[src/rtl/decode_stage_pkg.sv]
// Shared decode definitions: opcodes, register-destination and ALU-op
// encodings, and the control vector produced by control_unit.
package decode_stage_pkg;

  localparam logic [5:0] OP_RTYPE = 6'h00;
  localparam logic [5:0] OP_LW    = 6'h23;
  localparam logic [5:0] OP_SW    = 6'h2B;
  localparam logic [5:0] OP_BEQ   = 6'h04;
  localparam logic [5:0] OP_BNE   = 6'h05;
  localparam logic [5:0] OP_ADDI  = 6'h08;
  localparam logic [5:0] OP_ANDI  = 6'h0C;
  localparam logic [5:0] OP_ORI   = 6'h0D;
  localparam logic [5:0] OP_LUI   = 6'h0F;
  localparam logic [5:0] OP_J     = 6'h02;
  localparam logic [5:0] OP_JAL   = 6'h03;

  localparam logic [1:0] REG_DST_RT  = 2'b00;
  localparam logic [1:0] REG_DST_RD  = 2'b01;
  localparam logic [1:0] REG_DST_R31 = 2'b10;

  // ALU_FUNCT tells EX to take the operation from the funct field.
  localparam logic [2:0] ALU_ADD   = 3'd0;
  localparam logic [2:0] ALU_SUB   = 3'd1;
  localparam logic [2:0] ALU_FUNCT = 3'd2;
  localparam logic [2:0] ALU_AND   = 3'd3;
  localparam logic [2:0] ALU_OR    = 3'd4;
  localparam logic [2:0] ALU_LUI   = 3'd5;

  typedef enum logic [1:0] {
    IMM_SIGN  = 2'd0,
    IMM_ZERO  = 2'd1,
    IMM_UPPER = 2'd2,
    IMM_JUMP  = 2'd3
  } imm_kind_t;

  // Controls that travel down the pipe into EX and beyond.
  typedef struct packed {
    logic       reg_write;
    logic       mem_read;
    logic       mem_write;
    logic       mem_to_reg;
    logic       alu_src;
    logic       branch_eq;
    logic       branch_ne;
    logic       jump;
    logic [1:0] reg_dst;
    logic [2:0] alu_op;
  } ex_ctrl_t;

  // Full decode result; uses_rt and imm_kind are consumed inside decode only.
  typedef struct packed {
    ex_ctrl_t  ex;
    logic      uses_rt;
    imm_kind_t imm_kind;
  } ctrl_t;

  localparam int CTRL_W = $bits(ctrl_t);

  localparam ctrl_t CTRL_NOP = '{ex: '0, uses_rt: 1'b0, imm_kind: IMM_SIGN};

endpackage

[src/rtl/decode_stage_control_unit.sv]
// Combinational main decoder: opcode in, packed control vector out.
module control_unit
  import decode_stage_pkg::*;
#(
  parameter int NB_OP = 6
) (
  input  logic [NB_OP-1:0]  opcode,
  output logic [CTRL_W-1:0] ctrl
);

  ctrl_t c;

  // Opcode lookup; unknown opcodes fall through as a NOP with no side effects
  always_comb begin
    c = CTRL_NOP;
    case (opcode)
      OP_RTYPE: begin
        c.ex.reg_write = 1'b1;
        c.ex.reg_dst   = REG_DST_RD;
        c.ex.alu_op    = ALU_FUNCT;
        c.uses_rt      = 1'b1;
      end
      OP_LW: begin
        c.ex.reg_write  = 1'b1;
        c.ex.mem_read   = 1'b1;
        c.ex.mem_to_reg = 1'b1;
        c.ex.alu_src    = 1'b1;
      end
      OP_SW: begin
        c.ex.mem_write = 1'b1;
        c.ex.alu_src   = 1'b1;
        c.uses_rt      = 1'b1;
      end
      OP_BEQ: begin
        c.ex.branch_eq = 1'b1;
        c.ex.alu_op    = ALU_SUB;
        c.uses_rt      = 1'b1;
      end
      OP_BNE: begin
        c.ex.branch_ne = 1'b1;
        c.ex.alu_op    = ALU_SUB;
        c.uses_rt      = 1'b1;
      end
      OP_ADDI: begin
        c.ex.reg_write = 1'b1;
        c.ex.alu_src   = 1'b1;
      end
      OP_ANDI: begin
        c.ex.reg_write = 1'b1;
        c.ex.alu_src   = 1'b1;
        c.ex.alu_op    = ALU_AND;
        c.imm_kind     = IMM_ZERO;
      end
      OP_ORI: begin
        c.ex.reg_write = 1'b1;
        c.ex.alu_src   = 1'b1;
        c.ex.alu_op    = ALU_OR;
        c.imm_kind     = IMM_ZERO;
      end
      OP_LUI: begin
        c.ex.reg_write = 1'b1;
        c.ex.alu_src   = 1'b1;
        c.ex.alu_op    = ALU_LUI;
        c.imm_kind     = IMM_UPPER;
      end
      OP_J: begin
        c.ex.jump  = 1'b1;
        c.imm_kind = IMM_JUMP;
      end
      OP_JAL: begin
        c.ex.jump      = 1'b1;
        c.ex.reg_write = 1'b1;
        c.ex.reg_dst   = REG_DST_R31;
        c.imm_kind     = IMM_JUMP;
      end
      default: c = CTRL_NOP;
    endcase
  end

  assign ctrl = c;

endmodule

[src/rtl/decode_stage.sv]
// ID stage: decodes the IF/ID instruction, detects load-use hazards,
// applies writeback bypass and fills the ID/EX pipeline register.
module decode_stage
  import decode_stage_pkg::*;
#(
  parameter int NB_DATA = 32,
  parameter int NB_REG  = 5,
  parameter int NB_OP   = 6
) (
  input  logic               clock_i,
  input  logic               reset_i,
  input  logic [NB_DATA-1:0] instr_i,
  input  logic [NB_DATA-1:0] pc_i,
  input  logic               valid_i,
  output logic [NB_REG-1:0]  addr_ra_o,
  output logic [NB_REG-1:0]  addr_rb_o,
  input  logic [NB_DATA-1:0] data_ra_i,
  input  logic [NB_DATA-1:0] data_rb_i,
  input  logic               wb_rw_i,
  input  logic [NB_REG-1:0]  wb_addr_i,
  input  logic [NB_DATA-1:0] wb_data_i,
  input  logic               flush_i,
  output logic               stall_o,
  output logic               ex_valid_o,
  output logic [NB_DATA-1:0] ex_pc_o,
  output logic [NB_DATA-1:0] ex_data_a_o,
  output logic [NB_DATA-1:0] ex_data_b_o,
  output logic [NB_DATA-1:0] ex_imm_o,
  output logic [NB_REG-1:0]  ex_rs_o,
  output logic [NB_REG-1:0]  ex_rt_o,
  output logic [NB_REG-1:0]  ex_rd_o,
  output logic [NB_OP-1:0]   ex_funct_o,
  output logic [NB_REG-1:0]  ex_shamt_o,
  output logic               ex_reg_write_o,
  output logic               ex_mem_read_o,
  output logic               ex_mem_write_o,
  output logic               ex_mem_to_reg_o,
  output logic               ex_alu_src_o,
  output logic               ex_branch_eq_o,
  output logic               ex_branch_ne_o,
  output logic               ex_jump_o,
  output logic [1:0]         ex_reg_dst_o,
  output logic [2:0]         ex_alu_op_o
);

  localparam logic [NB_REG-1:0] REG_ZERO = '0;

  function automatic logic [NB_DATA-1:0] ext_imm(input imm_kind_t kind,
                                                 input logic [NB_DATA-1:0] instr,
                                                 input logic [NB_DATA-1:0] pc);
    case (kind)
      IMM_ZERO:  return {{(NB_DATA-16){1'b0}}, instr[15:0]};
      IMM_UPPER: return {instr[15:0], {(NB_DATA-16){1'b0}}};
      IMM_JUMP:  return {pc[NB_DATA-1 -: 4], instr[25:0], 2'b00};
      default:   return {{(NB_DATA-16){instr[15]}}, instr[15:0]};
    endcase
  endfunction

  logic [NB_OP-1:0]  opcode;
  logic [CTRL_W-1:0] ctrl_bits;
  ctrl_t             ctrl;
  logic              load_use;
  logic              bubble;

  // ID/EX pipeline register (_p1)
  logic               vld_p1;
  ex_ctrl_t           ex_p1;
  logic [NB_DATA-1:0] pc_p1;
  logic [NB_DATA-1:0] imm_p1;
  logic [NB_REG-1:0]  rs_p1;
  logic [NB_REG-1:0]  rt_p1;
  logic [NB_REG-1:0]  rd_p1;
  logic [NB_OP-1:0]   funct_p1;
  logic [NB_REG-1:0]  shamt_p1;
  logic               byp_a_p1;
  logic               byp_b_p1;
  logic [NB_DATA-1:0] wb_data_p1;
  logic               live_p1;

  assign opcode    = instr_i[31:26];
  assign addr_ra_o = instr_i[25:21];
  assign addr_rb_o = instr_i[20:16];

  control_unit #(.NB_OP(NB_OP)) u_control_unit (
    .opcode(opcode),
    .ctrl  (ctrl_bits)
  );

  assign ctrl = ctrl_t'(ctrl_bits);

  // A load in EX whose destination is read here cannot be forwarded in time.
  // Once the bubble is in EX, vld_p1 drops and the stall releases itself.
  assign load_use = valid_i && vld_p1 && ex_p1.mem_read && (rt_p1 != REG_ZERO) &&
                    ((rt_p1 == addr_ra_o) || (ctrl.uses_rt && (rt_p1 == addr_rb_o)));
  assign stall_o  = reset_i && !flush_i && load_use;
  assign bubble   = !valid_i || flush_i || load_use;

  // ID/EX register: controls zeroed on bubbles; bypass captures a same-edge writeback
  always_ff @(posedge clock_i) begin
    if (!reset_i) begin
      vld_p1     <= 1'b0;
      ex_p1      <= '0;
      pc_p1      <= '0;
      imm_p1     <= '0;
      rs_p1      <= '0;
      rt_p1      <= '0;
      rd_p1      <= '0;
      funct_p1   <= '0;
      shamt_p1   <= '0;
      byp_a_p1   <= 1'b0;
      byp_b_p1   <= 1'b0;
      wb_data_p1 <= '0;
      live_p1    <= 1'b0;
    end else begin
      vld_p1     <= !bubble;
      ex_p1      <= bubble ? ex_ctrl_t'('0) : ctrl.ex;
      pc_p1      <= pc_i;
      imm_p1     <= ext_imm(ctrl.imm_kind, instr_i, pc_i);
      rs_p1      <= addr_ra_o;
      rt_p1      <= addr_rb_o;
      rd_p1      <= instr_i[15:11];
      funct_p1   <= instr_i[5:0];
      shamt_p1   <= instr_i[10:6];
      byp_a_p1   <= wb_rw_i && (wb_addr_i != REG_ZERO) && (wb_addr_i == addr_ra_o);
      byp_b_p1   <= wb_rw_i && (wb_addr_i != REG_ZERO) && (wb_addr_i == addr_rb_o);
      wb_data_p1 <= wb_data_i;
      live_p1    <= 1'b1;
    end
  end

  // Operand data arrives from the bank in the ID/EX cycle; live_p1 holds it at zero after reset
  assign ex_data_a_o = !live_p1 ? '0 : (byp_a_p1 ? wb_data_p1 : data_ra_i);
  assign ex_data_b_o = !live_p1 ? '0 : (byp_b_p1 ? wb_data_p1 : data_rb_i);

  assign ex_valid_o      = vld_p1;
  assign ex_pc_o         = pc_p1;
  assign ex_imm_o        = imm_p1;
  assign ex_rs_o         = rs_p1;
  assign ex_rt_o         = rt_p1;
  assign ex_rd_o         = rd_p1;
  assign ex_funct_o      = funct_p1;
  assign ex_shamt_o      = shamt_p1;
  assign ex_reg_write_o  = ex_p1.reg_write;
  assign ex_mem_read_o   = ex_p1.mem_read;
  assign ex_mem_write_o  = ex_p1.mem_write;
  assign ex_mem_to_reg_o = ex_p1.mem_to_reg;
  assign ex_alu_src_o    = ex_p1.alu_src;
  assign ex_branch_eq_o  = ex_p1.branch_eq;
  assign ex_branch_ne_o  = ex_p1.branch_ne;
  assign ex_jump_o       = ex_p1.jump;
  assign ex_reg_dst_o    = ex_p1.reg_dst;
  assign ex_alu_op_o     = ex_p1.alu_op;

endmodule

[config.mk]
export PLATFORM = ihp-sg13g2
export DESIGN_NAME = decode_stage
export DESIGN_NICKNAME = d
export VERILOG_FILES = /design/src/rtl/decode_stage_pkg.sv /design/src/rtl/decode_stage_control_unit.sv /design/src/rtl/decode_stage.sv
export SDC_FILE = /design/constraint.sdc
export NUM_CORES = 1
export LEC_CHECK = 0
export ABC_AREA = 1
export BUFFER_PORTS_ARGS = -buffer_cell sg13g2_buf_1
export CAP_MARGIN = 20
export CORE_UTILIZATION = 40
export DETAILED_ROUTE_END_ITERATION = 7
export MAX_ROUTING_LAYER = Metal4
export PLACE_DENSITY_LB_ADDON = 0.3
export SYNTH_ARGS = -nofsm -noshare
export SYNTH_HDL_FRONTEND = slang
export SYNTH_SLANG_ARGS = --single-unit
[constraint.sdc]
create_clock -name clock_i -period 1.84 [get_ports clock_i]
set_input_delay 0.184 -clock clock_i [delete_from_list [all_inputs] [get_ports clock_i]]
set_output_delay 0.184 -clock clock_i [all_outputs]
set_load 0.02 [all_outputs]
[ihp-sg13g2_excerpts/config.mk]
# Excerpt of ihp-sg13g2/config.mk
# The design's config.mk overrides what is set with ?=.
export DONT_USE_CELLS += \
sg13g2_lgcp_1 \
sg13g2_sighold \
sg13g2_slgcp_1 \
sg13g2_dfrbp_2
export CORE_MARGIN ?= 17.5
export PLACE_DENSITY ?= 0.65
export MIN_ROUTING_LAYER    ?= Metal2
export MAX_ROUTING_LAYER    ?= Metal5
[ihp-sg13g2_excerpts/tech.lef]
# Excerpt of ihp-sg13g2/lef/sg13g2_tech.lef
LAYER Metal1
  TYPE ROUTING ;
  DIRECTION HORIZONTAL ;
  PITCH 0.42 ;
  WIDTH 0.16 ;
END Metal1
LAYER Metal2
  TYPE ROUTING ;
  DIRECTION VERTICAL ;
  PITCH 0.48 ;
  WIDTH 0.20 ;
END Metal2
LAYER Metal3
  TYPE ROUTING ;
  DIRECTION HORIZONTAL ;
  PITCH 0.42 ;
  WIDTH 0.20 ;
END Metal3
LAYER Metal4
  TYPE ROUTING ;
  DIRECTION VERTICAL ;
  PITCH 0.48 ;
  WIDTH 0.20 ;
END Metal4
LAYER Metal5
  TYPE ROUTING ;
  DIRECTION HORIZONTAL ;
  PITCH 0.42 ;
  WIDTH 0.20 ;
END Metal5
# Excerpt of ihp-sg13g2/lef/sg13g2_stdcell.lef
SITE CoreSite
  CLASS CORE ;
  SIZE 0.48 BY 3.78 ;
END CoreSite
[ihp-sg13g2_excerpts/setRC.tcl]
# Excerpt of ihp-sg13g2/setRC.tcl
# kohm/um and pF/um, for estimates until the routed wires are extracted.
set_layer_rc -layer Metal2 -resistance 2.53519E-03 -capacitance 1.69121E-04
set_layer_rc -layer Metal3 -resistance 1.54329E-03 -capacitance 1.82832E-04
set_layer_rc -layer Metal4 -resistance 6.31424E-04 -capacitance 1.66454E-04
set_layer_rc -layer Metal5 -resistance 6.84051E-04 -capacitance 8.57431E-05
set_wire_rc -signal -resistance 2.07259E-03 -capacitance 1.73072E-04
set_wire_rc -clock -resistance 2.48603E-03 -capacitance 1.44812E-04
[ihp-sg13g2_excerpts/cells.lib]
/* Excerpt of the cell library that the flow read, with its values unchanged. Cells: for some kinds
   of gate, the type with the most instances after synthesis of the first run. It also covers part
   of the worst setup path after synthesis of the first run. Delay tables are given for some arcs of
   that path, cut to the rows and columns near its slews and loads. Further tables are examples,
   with their first few index points only. Other cells, attributes and tables are omitted. */
/* ihp-sg13g2/lib/sg13g2_stdcell_typ_1p20V_25C.lib */
library (sg13g2_stdcell_typ_1p20V_25C) {
  delay_model : table_lookup;
  capacitive_load_unit (1,pf);
  leakage_power_unit : "1pW";
  time_unit : "1ns";
  voltage_unit : "1V";
  input_threshold_pct_fall : 50;
  input_threshold_pct_rise : 50;
  nom_temperature : 25;
  nom_voltage : 1.2;
  output_threshold_pct_fall : 50;
  output_threshold_pct_rise : 50;
  slew_lower_threshold_pct_fall : 20;
  slew_lower_threshold_pct_rise : 20;
  slew_upper_threshold_pct_fall : 80;
  slew_upper_threshold_pct_rise : 80;
  operating_conditions (sg13g2_stdcell_typ_1p20V_25C) {
    process : 1;
    temperature : 25;
    voltage : 1.2;
  }
  power_lut_template (POWER_7x7ds1) {
    variable_1 : input_transition_time;
    variable_2 : total_output_net_capacitance;
  }
  lu_table_template (TIMING_DELAY_7x7ds1) {
    variable_1 : input_net_transition;
    variable_2 : total_output_net_capacitance;
  }
  power_lut_template (passive_POWER_7x1ds1) {
    variable_1 : input_transition_time;
  }
  cell (sg13g2_dfrbpq_1) {
    area : 48.9888;
    cell_leakage_power : 510.516;
    pin (Q) {
      direction : "output";
      function : "IQ";
    }
    pin (CLK) {
      direction : "input";
      capacitance : 0.00276968;
      rise_capacitance : 0.00296935;
      fall_capacitance : 0.00253673;
      internal_power () {
        rise_power (passive_POWER_7x1ds1) {
          index_1 ("0.0186, 0.0966, 0.174");
          values ( \
            "0.0110468, 0.0106605, 0.0106869" \
          );
        }
      }
    }
    pin (D) {
      direction : "input";
      capacitance : 0.00141962;
      rise_capacitance : 0.00140953;
      fall_capacitance : 0.00142972;
    }
    pin (RESET_B) {
      direction : "input";
      capacitance : 0.00508666;
      rise_capacitance : 0.00509659;
      fall_capacitance : 0.00507838;
    }
    ff (IQ,IQN) {
      clear : "RESET_B'";
      clocked_on : "CLK";
      next_state : "D";
    }
  }
  cell (sg13g2_inv_1) {
    area : 5.4432;
    cell_leakage_power : 63.0032;
    pin (Y) {
      direction : "output";
      function : "!(A)";
    }
    pin (A) {
      direction : "input";
      capacitance : 0.00286745;
      rise_capacitance : 0.0029192;
      fall_capacitance : 0.00281571;
    }
  }
  cell (sg13g2_nand2_1) {
    area : 7.2576;
    cell_leakage_power : 81.2456;
    pin (Y) {
      direction : "output";
      function : "!(A*B)";
      timing () {
        related_pin : "A";
        timing_sense : negative_unate;
        timing_type : combinational;
        cell_rise (TIMING_DELAY_7x7ds1) {
          index_1 ("0.0186, 0.0966");
          index_2 ("0.001, 0.0234, 0.039");
          values ( \
            "0.022718, 0.0868603, 0.130096", \
            "0.0437056, 0.129513, 0.174291" \
          );
        }
      }
      timing () {
        related_pin : "B";
        timing_sense : negative_unate;
        timing_type : combinational;
        cell_fall (TIMING_DELAY_7x7ds1) {
          index_1 ("0.0186, 0.0966");
          index_2 ("0.001, 0.0234");
          values ( \
            "0.0350609, 0.128175", \
            "0.0596944, 0.16506" \
          );
        }
      }
      internal_power () {
        related_pin : "B";
        rise_power (POWER_7x7ds1) {
          index_1 ("0.0186, 0.0966");
          index_2 ("0.001, 0.0234");
          values ( \
            "0.00191815, 0.00206323", \
            "0.00176814, 0.00192937" \
          );
        }
      }
    }
    pin (A) {
      direction : "input";
      capacitance : 0.00288593;
      rise_capacitance : 0.00292764;
      fall_capacitance : 0.00284422;
    }
    pin (B) {
      direction : "input";
      capacitance : 0.00297812;
      rise_capacitance : 0.00309603;
      fall_capacitance : 0.0028602;
    }
  }
  cell (sg13g2_nand2_2) {
    area : 10.8864;
    pin (Y) {
      direction : "output";
      function : "!(A*B)";
      timing () {
        related_pin : "A";
        timing_sense : negative_unate;
        timing_type : combinational;
        cell_fall (TIMING_DELAY_7x7ds1) {
          index_1 ("0.0186, 0.0966");
          index_2 ("0.001, 0.0468");
          values ( \
            "0.027759, 0.128487", \
            "0.0486642, 0.169885" \
          );
        }
      }
    }
    pin (A) {
      direction : "input";
      capacitance : 0.00559162;
      rise_capacitance : 0.00568422;
      fall_capacitance : 0.00549903;
    }
    pin (B) {
      direction : "input";
      capacitance : 0.00571313;
      rise_capacitance : 0.00595231;
      fall_capacitance : 0.00547395;
    }
  }
  cell (sg13g2_nand3_1) {
    area : 9.072;
    pin (Y) {
      direction : "output";
      function : "!(A*B*C)";
      timing () {
        related_pin : "B";
        timing_sense : negative_unate;
        timing_type : combinational;
        cell_rise (TIMING_DELAY_7x7ds1) {
          index_1 ("0.0186, 0.0966, 0.174");
          index_2 ("0.001, 0.0234");
          values ( \
            "0.0295372, 0.0930953", \
            "0.057047, 0.136423", \
            "0.0721303, 0.171405" \
          );
        }
        cell_fall (TIMING_DELAY_7x7ds1) {
          index_1 ("0.0186, 0.0966");
          index_2 ("0.001, 0.0234");
          values ( \
            "0.0533148, 0.188643", \
            "0.0793009, 0.223065" \
          );
        }
      }
    }
    pin (A) {
      direction : "input";
      capacitance : 0.00287977;
      rise_capacitance : 0.00291574;
      fall_capacitance : 0.0028438;
    }
    pin (B) {
      direction : "input";
      capacitance : 0.00300949;
      rise_capacitance : 0.00311491;
      fall_capacitance : 0.00290407;
    }
    pin (C) {
      direction : "input";
      capacitance : 0.00297917;
      rise_capacitance : 0.00310025;
      fall_capacitance : 0.00285809;
    }
  }
  cell (sg13g2_nor2_1) {
    area : 7.2576;
    pin (Y) {
      direction : "output";
      function : "!(A+B)";
      timing () {
        related_pin : "A";
        timing_sense : negative_unate;
        timing_type : combinational;
        cell_rise (TIMING_DELAY_7x7ds1) {
          index_1 ("0.0186, 0.0966, 0.174");
          index_2 ("0.001, 0.0234");
          values ( \
            "0.0419479, 0.172917", \
            "0.0656106, 0.20404", \
            "0.078468, 0.231196" \
          );
        }
      }
    }
    pin (A) {
      direction : "input";
      capacitance : 0.00304068;
      rise_capacitance : 0.00301218;
      fall_capacitance : 0.00306918;
    }
    pin (B) {
      direction : "input";
      capacitance : 0.00291906;
      rise_capacitance : 0.00299277;
      fall_capacitance : 0.00284534;
    }
  }
  cell (sg13g2_nor3_1) {
    area : 9.072;
    pin (Y) {
      direction : "output";
      function : "!(A+B+C)";
      timing () {
        related_pin : "C";
        timing_sense : negative_unate;
        timing_type : combinational;
        cell_rise (TIMING_DELAY_7x7ds1) {
          index_1 ("0.0186, 0.0966");
          index_2 ("0.001, 0.0234, 0.039");
          values ( \
            "0.05497, 0.255903, 0.392517", \
            "0.079928, 0.28532, 0.42247" \
          );
        }
      }
    }
    pin (A) {
      direction : "input";
      capacitance : 0.00301098;
      rise_capacitance : 0.00297013;
      fall_capacitance : 0.00305182;
    }
    pin (B) {
      direction : "input";
      capacitance : 0.00302226;
      rise_capacitance : 0.00301265;
      fall_capacitance : 0.00303188;
    }
    pin (C) {
      direction : "input";
      capacitance : 0.00289876;
      rise_capacitance : 0.00297618;
      fall_capacitance : 0.00282134;
    }
  }
  cell (sg13g2_o21ai_1) {
    area : 9.072;
    cell_leakage_power : 126.64;
    pin (Y) {
      direction : "output";
      function : "!((A1+A2)*B1)";
    }
    pin (A1) {
      direction : "input";
      capacitance : 0.00337155;
      rise_capacitance : 0.00346418;
      fall_capacitance : 0.00327892;
    }
    pin (A2) {
      direction : "input";
      capacitance : 0.0033406;
      rise_capacitance : 0.00352754;
      fall_capacitance : 0.00315366;
    }
    pin (B1) {
      direction : "input";
      capacitance : 0.00320963;
      rise_capacitance : 0.00329962;
      fall_capacitance : 0.00311964;
    }
  }
}
# ---- The excerpt's cells in the synthesized netlist of the first run
# lib_cell count area_um2
set synth_cell_usage {}
lappend synth_cell_usage {inv_1 139 756.6}
lappend synth_cell_usage {dfrbpq_1 138 6760.5}
lappend synth_cell_usage {nand2_1 128 929.0}
lappend synth_cell_usage {o21ai_1 82 743.9}
lappend synth_cell_usage {nor2_1 17 123.4}
lappend synth_cell_usage {nand3_1 14 127.0}
lappend synth_cell_usage {nor3_1 5 45.4}
lappend synth_cell_usage {nand2_2 3 32.7}
lappend synth_cell_usage {{types not in the excerpt (17)} 172 1652.3}
lappend synth_cell_usage {total 698 11170.7}

# ---- Worst setup path after synthesis of the first run, arc by arc
# Ideal clock, no wire load.
dict set report synth_launch {
  path_kind {input to output}
  input_arrival_ns 0.1840
}
# lib_cell arc edge_in_out in_slew_ns load_pF cell_delay_ns
set synth_arcs {}
lappend synth_arcs {nor2_1 {A -> Y} {fall -> rise} 0.0000 0.0093 0.0844}
lappend synth_arcs {nand3_1 {B -> Y} {rise -> fall} 0.0926 0.0142 0.1626}
lappend synth_arcs {nand3_1 {B -> Y} {fall -> rise} 0.1439 0.0031 0.0748}
lappend synth_arcs {nand2_1 {B -> Y} {rise -> fall} 0.0540 0.0028 0.0544}
lappend synth_arcs {nand2_1 {A -> Y} {fall -> rise} 0.0350 0.0057 0.0415}
lappend synth_arcs {nand2_2 {A -> Y} {rise -> fall} 0.0429 0.0140 0.0647}
lappend synth_arcs {nor3_1 {C -> Y} {fall -> rise} 0.0587 0.0200 0.2402}
dict set report synth_path_end {
  t_arrival_ns 0.9065
  required_time_ns 1.6560
  slack_ns 0.7495
}

==> results of run 1 <==
-- worst max-delay path: stages, from the launching register on --
cell and delay (ns):
dfrbpq_1 0.24, xnor2_1 0.12, nand3_1 0.10, nor2b_1 0.07
nand2_1 0.06, nand2_1 0.05, nand2_2 0.11, nor3_1 0.10
buf_1 0.15
-- state kept, by name, indices dropped and copies added (netlist names), 2 cells and up --
name,flops
ex_rs_o,5
ex_rd_o,5
ex_pc_o,32
ex_rt_o,5
ex_funct_o,6
ex_imm_o,32
ex_reg_dst_o,2
ex_shamt_o,5
wb_data_p1,32
ex_alu_op_o,3
-- routing by layer --
layer   share of wire [%]  GRT usage (%)  vias to the layer above  wire, um
Metal1                  -              -                     3378         -
Metal2                 52           25.5                     2777     16500
Metal3                 45           16.0                      100     14100
Metal4                3.0          0.422                        0       950
Metal5                  0              -                        -         0
-- cell families after synthesis --
family,count (synthesis),synth area share [%]
buffers and inverters,190,10.5
DFF,138,60.5
AOI/OAI and AO/OA,167,13.9
and+or+nand+nor,186,13.0
other,1,0.0650
xor gates and xnor gates,16,2.08
-- final cells by class --
cell class	count	area, um2
sequential	138	6760
tie	138	1000
clock buffer	49	1500
fill	1387	9680
multi-input combinational	369	3230
clock inverter	10	54.4
timing repair buffer	474	4080
inverter	140	764
-- stage by stage --
step / instance area, um2 / util, % / setup slack [ns] / std cells
5_1_grt: 17400 / 64.2 / 0.163 / 1318
3_3_place_gp: 14700 / 54.3 / 0.404 / 1189
6_report: 17400 / 64.2 / 0.293 / 1318
2_1_floorplan: 12200 / - / 0.750 / 835
4_1_cts: 17400 / 64.2 / 0.269 / 1317
3_5_place_dp: 14700 / 54.3 / 0.363 / 1189
-- Yosys cell counts, drive strengths merged --
library cell	number
nor2	23
xor2	9
buf	50
nand2	131
nand2b	1
inv	140
a21oi	69
nand4	2
a22oi	16
nor2b	7
nand3	14
nor4	2
tiehi	1
nor3	5
and2	1
dfrbpq	138
xnor2	7
o21ai	82
-- how the worst min path moves through the flow --
stage / startpoint / to / slack [ns] / cells after the start
finish: instr_i[8] / ex_imm_o[8] / 0.02 / 3
global route: instr_i[8] / ex_imm_o[8] / 0.002 / 3
CTS: instr_i[8] / ex_imm_o[8] / 0.0006 / 3
detailed placement: pc_i[11] / ex_pc_o[11] / 0.33 / 3
global placement: pc_i[23] / ex_pc_o[23] / 0.33 / 3
floorplan: reset_i / live_p1 / 0.22 / 0
-- power by group --
group          internal (mW)  switching (mW)
Combinational          0.273           0.423
Clock                   2.59            1.06
Sequential              4.21          0.0273
Total                   7.07            1.51
-- repair_timing --
item / 4_1_cts / 5_1_grt
hold endpoints to repair: 70 / 1
setup endpoints to repair: 0 / 0
hold buffers: 69 / 1
==> results.cfg, run 1 <==
[synth]
ys_seq_area_share_pct = 60.5
synth_top_area_cell = dfrbpq_1
synth_cells = 698
yosys.area.top_type_share_pct = 60.5
ys_ff_latch = 138
netlist_area_mm2 = 0.0112
yosys_warnings = 1
yosysUniqueCellTypes = 25
yosys-top-cells-area = dfrbpq_1 61%, nand2_1 8.3%, inv_1 6.8%
syn_area_per_cell_um2 = 16.0

[cells_and_area]
layout_commonest_cell = buf_1
antenna_cells = 0
final_cell_mix = 403 x buf_1, 149 x inv_1, 138 x dfrbpq_1, 138 x tiehi, 128 x nand2_1
final_nets = 1480
syn2layout_area_growth_pct = 55.7
drive_gt1_share_pct = 4.63

[detailed_routing]
wl_per_cell_um = 23.9
drt_first_pass_iters = 4
drt_iter0_markers = 286
vias_per_cell = 4.75
detail-route-antenna-nets = 0
vias = 6255
wirelength_um = 31600
drc = 0

[power_and_ir_drop]
power_density_mw_per_mm2 = 493
p_leak_nw = 721
peakVddDrop_v = 0.00790
power.total_mw = 8.58

[worst_setup_path]
path_max_fanout = 4
start_kind = flip-flop
critPathKind = reg -> out
cp-startpoint = ex_rt_o[0]
endpoint = stall_o
reg2reg_setup_slack_ns = 0.81
r2r_end = ex_reg_write_o
worstPathRequired_ns = 1.66
worstPathArrival_ns = 1.36
reg2regPathDepth = 8
r2r_start = ex_rt_o[0]
end_kind = primary output

[clocking]
cts-root-buf = buf_8
htree_levels = 5
ctsLongestPathBuffers = 3
clkTransAtPathRegs_ns = 0.02
postCtsSetupBuffers = 0
cts_tree = built
cts_sinks = 138
clk_latency_ns = 0.36
cts_resized = 0
numCtsBuffers = 49

[sta]
setup_viol = 0
maxSlewHeadroom_pct = 85.1
slew_violations = 0
worst_slew_pin_slew_ns = 0.373
period_share_pct = 84.1
layout_min_cycle_time_ns = 1.55
drv_fanout = 1
holdWs_ns = 0.0196
hold_violations = 0
rsz0062_at_grt = false
fin_skew_ns = 0.00327
tns_ns = 0
fmax_mhz = 646

[run_status]
status = finished with violations
failed_checks = fanout limit

[job]
maxCapViolations = 0

[grt]
grt_max_degree = 17
grt_pass1_vias = 6456
antenna_found_initial = 0
gr-total-overflow = 0
grt_pass1_wl_um = 46900
grt_usage_pct = 14.2

[floorplan]
die_area_mm2 = 0.0409
core_mm2 = 0.0271
die_y_um = 202
io_pins = 349
die_w_um = 202
rows = 43
tap_cells = 0
start_util_pct = 41.3

[placement]
gp_routability_congestion = 0.785
dp_hpwl_um = 25200
port_buffers = 348

[hold_path]
hold_path.class = in -> reg
No activity file was read; power rests on OpenSTA's default activity.
==> inputs of run 2 (changes only) <==
==> constraint.sdc (replaced) <==
create_clock -name clock_i -period 1.5 [get_ports clock_i]
set_input_delay 0.15 -clock clock_i [delete_from_list [all_inputs] [get_ports clock_i]]
set_output_delay 0.15 -clock clock_i [all_outputs]
set_load 0.02 [all_outputs]
==> results.cfg, run 2 (synthesis gave the netlist of run 1 again) <==
[run_status]
status = finished with violations
failed_checks = fanout limit

[floorplan]
die_y_um = 202
start_util_pct = 41.3
core_mm2 = 0.0271
die_w_um = 202
io_pins = 349
tap_cells = 0
rows = 43
die_area_mm2 = 0.0409

[placement]
port_buffers = 348
gp_routability_congestion = 0.785
place_ws_ns = 0.154
dp_hpwl_um = 25900
dp.cells = 1202
placed_area_mm2 = 0.0149

[worst_setup_path]
cpMaxStageDelayCell = dfrbpq_1
slowest_delay_ns = 0.22
worstPathRequired_ns = 1.35
crit_top_cell = nand2_1
cp_cell_sequence = xor2_1 > nor2_1 > nor2b_1 > nand2_1 > nand2_1 > nand2_2 > nor3_2 > buf_2
end_kind = primary output
reg2regPathDepth = 8
start_kind = flip-flop
critPathKind = reg -> out
worstPathArrival_ns = 1.30
reg2reg_setup_slack_ns = 0.45
r2r_start = ex_rt_o[2]
r2r_end = ex_alu_op_o[2]
path_max_fanout = 5

[sta]
period_share_pct = 96.7
rsz0062_at_grt = true
maxSlewHeadroom_pct = 88.9
fin_skew_ns = 0.00278
holdWs_ns = 0.0161
layout_min_cycle_time_ns = 1.45
hold_violations = 0
tns_ns = 0
slew_violations = 0
drv_fanout = 1
setup_viol = 0
worst_slew_pin_slew_ns = 0.279
fmax_mhz = 689
timing.final.ws_setup_ns = 0.0489

[clocking]
ctsLongestPathBuffers = 3
clkTransAtPathRegs_ns = 0.02
htree_levels = 5
clk_latency_ns = 0.36
numCtsBuffers = 49
cts_sinks = 138
cts-root-buf = buf_8
cts_tree = built

[detailed_routing]
wl_per_cell_um = 24.4
drt_first_pass_iters = 4
drc = 0
detail-route-antenna-nets = 0
vias_per_cell = 4.85
vias = 6502
drt_iter0_markers = 326
wirelength_um = 32700

[grt]
gr-total-overflow = 0
grt_max_degree = 17
antenna_found_initial = 0
grt_pass1_wl_um = 48100
grt_pass1_vias = 6502
grt_usage_pct = 14.6

[cells_and_area]
finalInstanceArea_mm2 = 0.0178
syn2layout_area_growth_pct = 59.1
antenna_cells = 0
drive_gt1_share_pct = 6.26
layout_commonest_cell = buf_1
utilization_pct = 65.7
final_cell_mix = 398 x buf_1, 149 x inv_1, 138 x tiehi, 133 x dfrbpq_1, 128 x nand2_1
instances_no_fill = 1341
final_nets = 1503

[hold_path]
hold_path.class = in -> reg
hold_end = ex_rt_o[1]
min-delay-start = instr_i[17]
holdPathStages = 3

[power_and_ir_drop]
peakVddDrop_v = 0.0129
power_density_mw_per_mm2 = 595
power.total_mw = 10.6
p_leak_nw = 708

[job]
maxCapViolations = 0
## run 2: critical path, delay by kind of cell (launching register included)
| family | cells | cell delay, ns |
|---|---|---|
| and+or+nand+nor | 6 | 0.47 |
| DFF | 1 | 0.22 |
| buffers and inverters | 1 | 0.13 |
| xor gates and xnor gates | 1 | 0.12 |
## run 2: report_power, final
part           total, mW  internal [mW]  switching, mW
Sequential          5.20           5.16         0.0348
Clock               4.49           3.18           1.31
Combinational      0.883          0.358          0.525
Total               10.6           8.70           1.87
## run 2: cell type report
class                           instances  area (um2)
Fill cell                            1348        9300
Sequential cell                       138        6770
Timing Repair Buffer                  497        4440
Multi-Input combinational cell        369        3240
Clock buffer                           49        1500
Tie cell                              138        1000
Inverter                              140         764
Clock inverter                         10        54.4
## run 2: layer usage
metal | wire length [um] | GRT usage (%) | vias to the layer above
Metal5 | 0 | - | -
Metal4 | 1360 | 0.476 | 0
Metal3 | 14300 | 16.2 | 177
Metal2 | 17000 | 26.5 | 2907
Metal1 | - | - | 3418
## run 2: repair_timing
| item | in CTS | in global routing |
|---|---|---|
| pin swaps | 0 | 2 |
| hold buffers | 80 | 1 |
| endpoints found under the hold margin | 90 | 2 |
| gates resized for setup | 4 | 12 |
| endpoints found under the setup margin | 9 | 35 |
| setup buffers | 0 | 0 |
## run 2: worst max-delay path by stage
stage               slack (ns)         from  depth (start not counted)               to
global route             -0.05   ex_rt_o[3]                          9          stall_o
detailed placement        0.15  instr_i[28]                          9          stall_o
floorplan                 0.45   ex_rt_o[0]                          7          stall_o
finish                    0.05   ex_rt_o[2]                          8          stall_o
global placement          0.24  instr_i[28]                          9          stall_o
CTS                       0.01     byp_a_p1                          5  ex_data_a_o[25]
==> inputs of run 3 (changes only) <==
--- a/config.mk
+++ b/config.mk
@@ -14,4 +14,5 @@
 export PLACE_DENSITY_LB_ADDON = 0.3
 export SYNTH_ARGS = -nofsm -noshare
 export SYNTH_HDL_FRONTEND = slang
+export SYNTH_HIERARCHICAL = 1
 export SYNTH_SLANG_ARGS = --single-unit
==> results.cfg, run 3 <==
[grt]
grtUsagemetal3_pct = 16.7
gr-total-overflow = 0
grt_max_degree = 17
grt_usage_pct = 14.9
antenna_found_initial = 0
busiest_layer = Metal2
grt_pass1_vias = 6949
grt_pass1_wl_um = 50400
grt_use_metal2_pct = 27.0
use_metal4_pct = 0.296

[worst_setup_path]
cp_cell_sequence = buf_1 > buf_2 > o21ai_1 > a21oi_1 > buf_1
cpMaxStageDelayCell = dfrbpq_1
end_kind = primary output
critPathBufInv = 3
worstPathRequired_ns = 1.35
start_kind = flip-flop
crit_top_cell = buf_1
crit_family = buffers and inverters
critPathKind = reg -> out
slowest_delay_ns = 0.26
worstPathArrival_ns = 1.27
path_max_fanout = 8

[placement]
port_buffers = 348
placed_area_mm2 = 0.0152
dp_hpwl_um = 27400
gp_routability_congestion = 0.747
dp.cells = 1239
place_ws_ns = 0.0489

[synth]
yosys.area.top_type_share_pct = 58.8
synth_cells = 733
netlist_area_mm2 = 0.0116
ys_top_cells_by_count = 143 x nand2_1, 139 x dfrbpq_1, 132 x inv_1
synth_top_area_cell = dfrbpq_1
ys_seq_area_share_pct = 58.8
synthFlopType = dfrbpq_1
yosys_warnings = 4
yosys-top-cells-area = dfrbpq_1 59%, nand2_1 9.0%, a21oi_1 7.4%
ys_ff_latch = 139
syn_area_per_cell_um2 = 15.8
yosysMostFrequentCell = nand2_1
yosysUniqueCellTypes = 28

[power_and_ir_drop]
swShare_pct = 18.1
p_switching_mw = 1.93
comb_power_share_pct = 8.6
pwr-share-seq_pct = 49.0
p_leak_nw = 753
clockPowerShare_pct = 42.4
peakVddDrop_v = 0.00756
intPower_mw = 8.74
power_density_mw_per_mm2 = 589
power.total_mw = 10.7

[sta]
holdWs_ns = 0.0252
maxSlewHeadroom_pct = 90.4
fmax_mhz = 702
rsz0062_at_grt = true
layout_min_cycle_time_ns = 1.42
tns_ns = 0
drv_fanout = 1
fin_skew_ns = 0.00352
slew_violations = 0
setup_viol = 0
timing.final.ws_setup_ns = 0.0751
hold_violations = 0
period_share_pct = 95.0
worst_slew_pin_slew_ns = 0.242

[run_status]
status = finished with violations
failed_checks = fanout limit

[cells_and_area]
instances_no_fill = 1380
antenna_cells = 0
drive_gt1_share_pct = 8.12
fill_cells = 1463
syn2layout_area_growth_pct = 56.5
finalInstanceArea_mm2 = 0.0181
final_cell_mix = 400 x buf_1, 143 x inv_1, 142 x nand2_1, 139 x tiehi, 133 x dfrbpq_1
layout_commonest_cell = buf_1
final_nets = 1541
utilization_pct = 64.3

[clocking]
clkTransAtPathRegs_ns = 0.02
numCtsBuffers = 49
ctsLongestPathBuffers = 3
cts_sinks = 139
cts-root-buf = buf_8
clk_latency_ns = 0.37
htree_levels = 5
cts_tree = built

[floorplan]
tap_cells = 0
die_area_mm2 = 0.0421
rows = 44
die_w_um = 205
core_mm2 = 0.0282
die_y_um = 205
start_util_pct = 41.1
io_pins = 349

[detailed_routing]
detail-route-antenna-nets = 0
dr_wl_metal4_um = 1320
wl_metal3_um = 15400
wl_metal2_um = 17800
vias_per_cell = 4.89
vias = 6752
drc = 0
wirelength_um = 34600
drt_first_pass_iters = 4
drt_iter0_markers = 263
wl_per_cell_um = 25.1

[hold_path]
hold_path.class = in -> reg

[job]
maxCapViolations = 0
[run 3: worst register-to-register path: stages (launching register included)]
cell and delay (ns):
dfrbpq_2 0.22, inv_4 0.03, nand2_1 0.03, nand2_1 0.05
nor2_1 0.07, nand3_1 0.10, nand2_1 0.07, nand2_2 0.07
nand2_2 0.11, buf_8 0.12, nor2b_2 0.03
[run 3: logic make-up (layout without fill, tap and decap cells)]
family,Yosys count,in the layout,share of synthesized area [%]
AOI/OAI and AO/OA,176,176,13.9
xor gates and xnor gates,14,14,1.75
buffers and inverters,194,703,10.9
DFF,139,139,58.8
other,1,139,0.0627
and+or+nand+nor,209,209,14.6
[run 3: layout make-up]
cell class,instances,area [um2],share of cell area [%]
clock inverters,11,59.9,0.330
repair buffers,500,4430,24.4
clock buffers,49,1500,8.30
tie cells,139,1010,5.56
flip-flops and latches,139,6820,37.6
inverters,143,802,4.42
multi-input cells,399,3510,19.4
[run 3: repair_timing]
| action | CTS | global route |
|---|---|---|
| setup buffers | 0 | 1 |
| resized for setup | 1 | 17 |
| setup endpoints to repair | 4 | 39 |
| hold buffers | 80 | 0 |
| hold endpoints to repair | 108 | 0 |
| pin swaps | 0 | 1 |
[run 3: worst paths after layout]
check,from,slack (ns),to,cells past startpoint
setup / recovery,live_p1,0.08,ex_data_a_o[0],5
setup reg to reg,ex_rt_o[2],0.48,ex_mem_write_o,10
hold reg to reg,ex_valid_o,0.58,ex_alu_src_o,5
hold / removal,instr_i[14],0.03,ex_rd_o[3],3
[run 3: power by group through the flow]
stage | Combinational [mW] | Clock [mW] | Sequential [mW]
4_1_cts | 0.900 | 4.57 | 5.23
5_1_grt | 1.00 | 4.75 | 5.24
3_5_place_dp | 0.762 | 0 | 5.27
2_1_floorplan | 0.344 | 0 | 5.33
6_report | 0.916 | 4.52 | 5.23
3_3_place_gp | 0.752 | 0 | 5.26
[run 3: routing by layer]
layer | up-vias | part of all wire (%)
Metal4 | 0 | 3.8
Metal3 | 190 | 45
Metal2 | 3047 | 52
Metal5 | - | 0
Metal1 | 3515 | -
